`src/rtl/strobe_timer_bank.sv`:
```
// strobe_timer_bank: a bank of independent edge-triggered strobe generators.
// Each channel supports one-shot, retriggerable and periodic modes and
// reports the end of every active phase with a one-cycle DONE pulse.
module strobe_timer_bank #(
  parameter int NUM_CH = 4,
  parameter int CNT_W  = 24
) (
  input  logic              clk_i,
  input  logic              reset_n_i,
  input  logic [NUM_CH-1:0] flag_i,
  input  logic [CNT_W-1:0]  duration_i,
  input  logic [1:0]        mode_i,
  input  logic              clear_i,
  output logic [NUM_CH-1:0] strobe_control_o,
  output logic [NUM_CH-1:0] done_o,
  output logic              busy_o
);

  localparam logic [1:0] ST_IDLE   = 2'd0;
  localparam logic [1:0] ST_ACTIVE = 2'd1;
  localparam logic [1:0] ST_GAP    = 2'd2;

  localparam logic [1:0] MODE_ONESHOT  = 2'd0;
  localparam logic [1:0] MODE_RETRIG   = 2'd1;
  localparam logic [1:0] MODE_PERIODIC = 2'd2;

  localparam logic [CNT_W-1:0] CNT_ONE  = {{(CNT_W-1){1'b0}}, 1'b1};
  localparam logic [CNT_W-1:0] CNT_ZERO = '0;

  // Shared decode of the duration and mode inputs.
  logic       dur_nz;
  logic [1:0] mode_sel;

  assign dur_nz   = (duration_i != CNT_ZERO);
  // Mode 11 behaves as one-shot, so it is folded at latch time.
  assign mode_sel = (mode_i == 2'b11) ? MODE_ONESHOT : mode_i;

  logic [NUM_CH-1:0] ch_busy_d;
  logic              busy_q;

  for (genvar gi = 0; gi < NUM_CH; gi++) begin : g_ch
    logic [1:0]       state_q, state_d;
    logic [CNT_W-1:0] cnt_q, cnt_d;
    logic [CNT_W-1:0] dur_q, dur_d;
    logic [1:0]       mode_q, mode_d;
    logic             strobe_q, strobe_d;
    logic             done_q, done_d;
    logic             flag_q;
    logic             trig;

    // A trigger is a rising edge of the channel flag.
    assign trig = flag_i[gi] & ~flag_q;

    // Per-channel next-state: CLEAR first, then the FSM proper.
    always_comb begin
      state_d  = state_q;
      cnt_d    = cnt_q;
      dur_d    = dur_q;
      mode_d   = mode_q;
      strobe_d = strobe_q;
      done_d   = 1'b0;
      if (clear_i) begin
        state_d  = ST_IDLE;
        cnt_d    = CNT_ZERO;
        strobe_d = 1'b0;
      end else begin
        case (state_q)
          ST_IDLE: begin
            // Zero-length triggers are ignored entirely.
            if (trig && dur_nz) begin
              state_d  = ST_ACTIVE;
              strobe_d = 1'b1;
              cnt_d    = duration_i;
              dur_d    = duration_i;
              mode_d   = mode_sel;
            end
          end
          ST_ACTIVE: begin
            // A retrigger wins over the terminal count: no DONE, no gap.
            if (mode_q == MODE_RETRIG && trig && dur_nz) begin
              cnt_d = duration_i;
              dur_d = duration_i;
            end else if (cnt_q == CNT_ONE) begin
              strobe_d = 1'b0;
              done_d   = 1'b1;
              if (mode_q == MODE_PERIODIC && flag_i[gi]) begin
                state_d = ST_GAP;
                cnt_d   = dur_q;
              end else begin
                state_d = ST_IDLE;
                cnt_d   = CNT_ZERO;
              end
            end else begin
              cnt_d = cnt_q - CNT_ONE;
            end
          end
          ST_GAP: begin
            // Dropping the flag during the gap stops the period at once.
            if (!flag_i[gi]) begin
              state_d = ST_IDLE;
              cnt_d   = CNT_ZERO;
            end else if (cnt_q == CNT_ONE) begin
              state_d  = ST_ACTIVE;
              strobe_d = 1'b1;
              cnt_d    = dur_q;
            end else begin
              cnt_d = cnt_q - CNT_ONE;
            end
          end
          default: begin
            state_d  = ST_IDLE;
            cnt_d    = CNT_ZERO;
            strobe_d = 1'b0;
          end
        endcase
      end
    end

    // Channel state registers; the flag history resets high so a level
    // held across reset release is not mistaken for an edge.
    always_ff @(posedge clk_i or negedge reset_n_i) begin
      if (!reset_n_i) begin
        state_q  <= ST_IDLE;
        cnt_q    <= CNT_ZERO;
        dur_q    <= CNT_ZERO;
        mode_q   <= MODE_ONESHOT;
        strobe_q <= 1'b0;
        done_q   <= 1'b0;
        flag_q   <= 1'b1;
      end else begin
        state_q  <= state_d;
        cnt_q    <= cnt_d;
        dur_q    <= dur_d;
        mode_q   <= mode_d;
        strobe_q <= strobe_d;
        done_q   <= done_d;
        flag_q   <= flag_i[gi];
      end
    end

    assign strobe_control_o[gi] = strobe_q;
    assign done_o[gi]           = done_q;
    assign ch_busy_d[gi]        = (state_d != ST_IDLE);
  end

  // BUSY comes from next-state so it rises together with the first strobe.
  always_ff @(posedge clk_i or negedge reset_n_i) begin
    if (!reset_n_i) begin
      busy_q <= 1'b0;
    end else begin
      busy_q <= |ch_busy_d;
    end
  end

  assign busy_o = busy_q;

endmodule

```
`config.mk`:
```
export PLATFORM = ihp-sg13g2
export DESIGN_NAME = strobe_timer_bank
export DESIGN_NICKNAME = d
export VERILOG_FILES = /design/src/rtl/strobe_timer_bank.sv
export SDC_FILE = /design/constraint.sdc
export NUM_CORES = 1
export LEC_CHECK = 0
export ABC_AREA = 1
export ABC_CLOCK_PERIOD_IN_PS = 1400
export BUFFER_PORTS_ARGS = -buffer_cell sg13g2_buf_2
export CORE_MARGIN = 20
export CORE_UTILIZATION = 45
export CTS_CLUSTER_DIAMETER = 30
export CTS_CLUSTER_SIZE = 5
export DETAILED_ROUTE_END_ITERATION = 7
export SYNTH_ARGS = -nofsm -noshare
export SYNTH_HDL_FRONTEND = slang
export SYNTH_SLANG_ARGS = --single-unit
export TNS_END_PERCENT = 5
```
`constraint.sdc`:
```
create_clock -name clk_i -period 1.4 [get_ports clk_i]
set_input_delay 0.07 -clock clk_i [delete_from_list [all_inputs] [get_ports clk_i]]
set_output_delay 0.07 -clock clk_i [all_outputs]
set_load 0.02 [all_outputs]
```
# Word level (Yosys, flattened, before mapping)
# Index checks and enable logic that the tools add are counted.
# word_totals
regBits	221
in_bits	33
output_inout_bits	9
elab_cells	250
# classes
addsub	4
eq_ne	49
muxes	117
n_bitwise	9
n_reduce_logical	42
# ops
cell	count
$mux 24	32
$pmux 24 s3	4
$pmux 24 s2	4
$eq 24x1->1 const B	4
$sub 24x1->24 const B	4
$ne 3x3->1 const B	20
$mux 2	29
$mux 1	40
$pmux 2 s3	4
$reduce_bool 24->1	1
$reduce_and 5->1	4
$eq 2x2->1 const B	9
$eq 2x1->1 const B	8
$logic_and 1x1->1	16
$ne 2x2->1 const B	8
$reduce_and 4->1	4
$reduce_bool 2->1	8
$pmux 1 s3	4
$reduce_and 3->1	4
$logic_not 2->1	4
$not 1->1	5
$and 1x1->1	4
$reduce_or 4->1	1

# Logic depth before layout (Yosys ltp)
# logic_depth
depth_word	9
mapped_depth	16
depth_no_buf	14

# Least setup slack after synthesis
# OpenSTA, ideal clock, no wires.
# synth_timing
path_type	reg2reg
start	reg g_ch[2].cnt_q[1]
end	reg g_ch[2].cnt_q[23]
setup_time_ps	119
arrival_time_ps	1138
t_required_ps	1281
path_slack_ps	143
path_stages_with_launch	15
n_path_buf	2
synth_period_minus_slack_ps	1257
cell_sequence	dfrbpq_1 > nor2_2 > nand3_1 > buf_2 > nor2_2 > nand3_1 > buf_4 > nor3_2 > nand2_1 > nand2_1 > nand3_1 > nand2_1 > nand2_1 > nand2_1 > nand2_1
# synth_between
elab_chain_len	5
word_cells_on_any_way	8
classes_between	add/sub: 1; eq/ne: 1; mux: 6
# synth_lines
item	line_no	text
start, declared	43	logic [CNT_W-1:0] cnt_q, cnt_d;
start signal, assigned	132	cnt_q <= cnt_d;
$sub 24x1->24 or $eq 24x1->1 (tied branches)	n/a	
$mux 24, on equally long branches	102, 83	
$mux 24, on equally long branches	99, 80	
$pmux 24 s3 *	67	case (state_q)
$mux 24 *	62	if (clear_i) begin
# Mark *: on every way between the ends. The rest lies on a longest branch, timed or not.
# A chain may end at the register's enable or synchronous reset.

# Worst setup path in the final report
# layout_timing
start	reg g_ch[1].cnt_q[10]
end	reg busy_q, in the netlist busy_o
# layout_between
elab_chain_len	7
word_cells_on_any_way	9
classes_between	eq/ne: 1; mux: 6; reduce/logical: 2
# layout_lines
item	line_no	text
start, declared	43	
start signal, assigned	132	
$eq 24x1->1 *	83, 102	
$mux 2, on equally long branches	102, 83	
$mux 2, on equally long branches	99, 80	
$pmux 2 s3 *	67	
$mux 2 *	62	
$reduce_bool 2->1 *	143	assign ch_busy_d[gi] = (state_d != ST_IDLE);
$reduce_or 4->1 *	151	busy_q <= |ch_busy_d;
end signal, assigned	151	
end, declared	39	logic busy_q;
# Marks and branches as above.

==> impl_metrics.yaml <==
cells_and_area:
  mostFrequentLayoutCell: "sg13g2_nand2_1"
  layout.nets: 2279
  postLayoutCellArea_sq_um: 32700
  mostFrequentLayoutCells: "sg13g2_nand2_1 (597), sg13g2_buf_1 (295), sg13g2_dfrbpq_1 (209)"
  final_layout_size_suffix_gt1_share_pct: 22.3
  diodes_inserted: 0
  area_growth_pct: 33.2
cts:
  tritoncts.num_buffers: 84
  tritoncts: "done"
  clock_latency_on_the_worst_skew_pair_ps: 390
  path_clk_slew_ps: 20
  clock_tree.root_cell: "sg13g2_buf_8"
  tritoncts_num_sinks: 221
  clock_path_buffers: 3
  htreeDepth: 4
global_routing:
  groute.usage.overall_pct: 11.0
  initial_antenna_violation_count: 0
  maximum_number_of_pins_on_one_net_before_global_route_repair: 17
  wire_length_of_the_first_global_routing_pass_mm: 94.3
  grt_overflow: 0
  first_global_vias: 13400
timing:
  rsz_0062_raised_after_global_routing: "true"
  slew_viol_final: 0
  finalSetupViolCount: 9
  worstMarginPinSlew_ps: 370
  final.setup.tns_ps: -272
  max_clock_freq_ghz: 0.682
  period_needed_ps: 1470
  fin_crit_sh_pct: 105
  count_of_endpoints_failing_hold_in_the_final_timing_report: 0
  final.setup_skew_ps: 5.14
  max_fanout_violation_count: 1
  slew-limit-headroom_pct: 85.2
  layout_setup_ws_ps: -66.8
routing:
  drcViolationCount: 0
  post_drt_wl_per_cell_microns: 27.4
  via_count: 13700
  initialDrtViolationCount: 916
  wl_metal4_mm: 3.79
  post_drt_via_cell_ratio: 5.98
  detail_route.wirelength_mm: 63.0
  metal2_length_mm: 30.2
  dr.pass1.iters: 5
  route.metal3.wl_mm: 28.7
  final_antenna_net_count: 0
die:
  pin_count: 42
  fp.dieH_microns: 273
  row_count: 61
  well_tap_count: 0
  placeableCoreArea_sq_um: 53700
  die-area_sq_um: 74700
  floorplan.initialDensity_pct: 45.7
  die_x_microns: 273
synth:
  yosys.area.top_type_share_pct: 44.2
  mappedNetlistNets: 1831
  post_synth_and_or_nand_nor_area_fraction_pct: 33.1
  multiplexer_share_of_the_synthesized_area_pct: 0
  ys_seq_area_share_pct: 44.2
  postSynthRegisterBits: 221
  yosysTopAreaCell: "sg13g2_dfrbpq_1"
  synthesis.instances: 1798
  synth.avg_cell_area_sq_um: 13.6
  synth_top_flop_cell: "sg13g2_dfrbpq_1"
  main_combinational_cell_family_by_area_after_synthesis: "simple AND/OR/NAND/NOR gates"
  synth_cell_types: 34
  synthesis.area_sq_um: 24500
  synth_xor_xnor_area_share_pct: 2.43
  yosysWarningCount: 1
  synth-compound-area-share_pct: 10.4
  synth.top_cells.by_area: "sg13g2_dfrbpq_1 (44%), sg13g2_nand2_1 (20%), sg13g2_o21ai_1 (6.0%)"
pwr:
  p_clk_share_pct: 50.5
  power.combinational.fraction_pct: 11.6
  power_report.internal_total_uw: 21600
  leakage_uw: 1.60
  seq_power_share_pct: 37.8
  worst_voltage_drop_across_the_vdd_grid_uv: 36100
  p_switching_uw: 5620
  pwr_density_cell_nw_per_um2: 834
  swShare_pct: 20.6
critical_path:
  r2r_start: "g_ch[1].cnt_q[10]"
  crit_path_end_kind: "flip-flop"
  crit_path_max_fanout: 4
  critical_path.startpoint_type: "flip-flop"
  critPathArrivalTime_ps: 1740
  cp_data_required_time_ps: 1670
  crit_path_start: "g_ch[1].cnt_q[10]"
  reg2reg_depth: 12
  criticalPathCategory: "flip-flop to flip-flop"
placed_design:
  place_hpwl_mm: 46.4
  count_of_input_and_output_buffers: 41
  finalWeightedCongestion: 0.549
  place_worst_setup_slack_ps: -125
  placed_area_sq_um: 27000
min_path:
  worstHoldPathCells: 3
  holdCritStartpoint: "mode_i[1]"
  min_path_type: "input port to flip-flop"
run_status:
  failed_checks: "max-fanout violations, negative setup slack"
  outcome: "complete, but fails checks"
flow_run:
  number_of_maximum_capacitance_violations: 0
[worst max-delay path, cell delays in order, from the launching register on]
cell,delay (ps)
sg13g2_dfrbpq_1,180
sg13g2_nor3_2,150
sg13g2_nor2b_2,160
sg13g2_buf_2,120
sg13g2_nand2_2,100
sg13g2_buf_1,100
sg13g2_buf_1,70
sg13g2_o21ai_1,100
sg13g2_nand2_1,100
sg13g2_nand2_1,60
sg13g2_nand2_1,60
sg13g2_nor2_1,60
sg13g2_nand3_1,80
[flip-flops by register name (all words and copies together), names as in the netlist]
register / count
g_ch.cnt_q: 96
g_ch.flag_q: 4
g_ch.done_q: 4
g_ch.strobe_q: 4
g_ch.state_q: 8
g_ch.mode_q: 8
busy_o: 1
g_ch.dur_q: 96
[repair_timing]
item	CTS	global route
gates resized for setup	5	144
hold endpoints to repair	6	0
setup buffers	1	33
hold buffers	6	0
pin swaps	1	53
setup endpoints to repair	31	105
[kinds of logic (layout without fill, tap and decap cells)]
| logic type | count (synthesis) | in the layout |
|---|---|---|
| simple gates | 1016 | 1016 |
| buf+inv | 254 | 751 |
| xor+xnor | 41 | 41 |
| flops | 221 | 221 |
| compound gates | 266 | 266 |
[power groups by stage]
| stage | combinational [uW] | clock (uW) | sequential [uW] |
|---|---|---|---|
| floorplan | 1810 | 0 | 10200 |
| global placement | 2860 | 0 | 10300 |
| detailed placement | 2920 | 0 | 10300 |
| CTS | 2980 | 13800 | 10300 |
| global route | 3490 | 14100 | 10400 |
| finish | 3170 | 13800 | 10300 |
[cell type report]
cell class | count | area (sq um)
Inverter | 150 | 862
Sequential cell | 221 | 10800
Clock buffer | 105 | 4570
Fill cell | 2761 | 21000
Clock inverter | 30 | 181
Multi-Input combinational cell | 1323 | 11700
Timing Repair Buffer | 466 | 4490
[synth_stat cells (13+ instances only)]
cell / number
sg13g2_a21oi_1: 48
sg13g2_nand3_1: 82
sg13g2_xnor2_1: 28
sg13g2_nand2b_1: 23
sg13g2_dfrbpq_1: 221
sg13g2_buf_8: 35
sg13g2_buf_4: 19
sg13g2_a22oi_1: 46
sg13g2_nor2_2: 41
sg13g2_nand3b_1: 13
sg13g2_xor2_1: 13
sg13g2_inv_1: 139
sg13g2_nand2_2: 34
sg13g2_nand2_1: 662
sg13g2_nor2_1: 98
sg13g2_nor3_1: 24
sg13g2_buf_2: 23
sg13g2_buf_1: 25
sg13g2_o21ai_1: 162
[metal layers]
layer	vias to the layer above	track usage, %	part of all wire (%)
Metal5	-	0.0699	0.32
Metal4	8	0.545	6.0
Metal3	543	18.3	46
Metal2	6331	25.9	48
Metal1	6848	-	-
[through the flow]
stage | hold slack [ps] | instances | power, uW | utilization, %
2_1_floorplan | 139 | 1798 | 12000 | -
3_3_place_gp | 234 | 2120 | 13200 | 50.3
3_5_place_dp | 236 | 2120 | 13200 | 50.3
4_1_cts | 0.0933 | 2262 | 27000 | 59.4
5_1_grt | 6.72 | 2295 | 28000 | 60.8
6_report | 9.24 | 2295 | 27200 | 60.8
[worst paths after layout]
check	endpoint	slack, ps
setup / recovery	busy_o	-70
hold / removal	g_ch[1].mode_q[1]	9
setup reg to reg	busy_o	-70
hold reg to reg	g_ch[1].strobe_q	280
max in group asynchronous	g_ch[3].mode_q[1]	480
min in group asynchronous	g_ch[0].cnt_q[9]	370
Power figures use the tool's default switching activity.
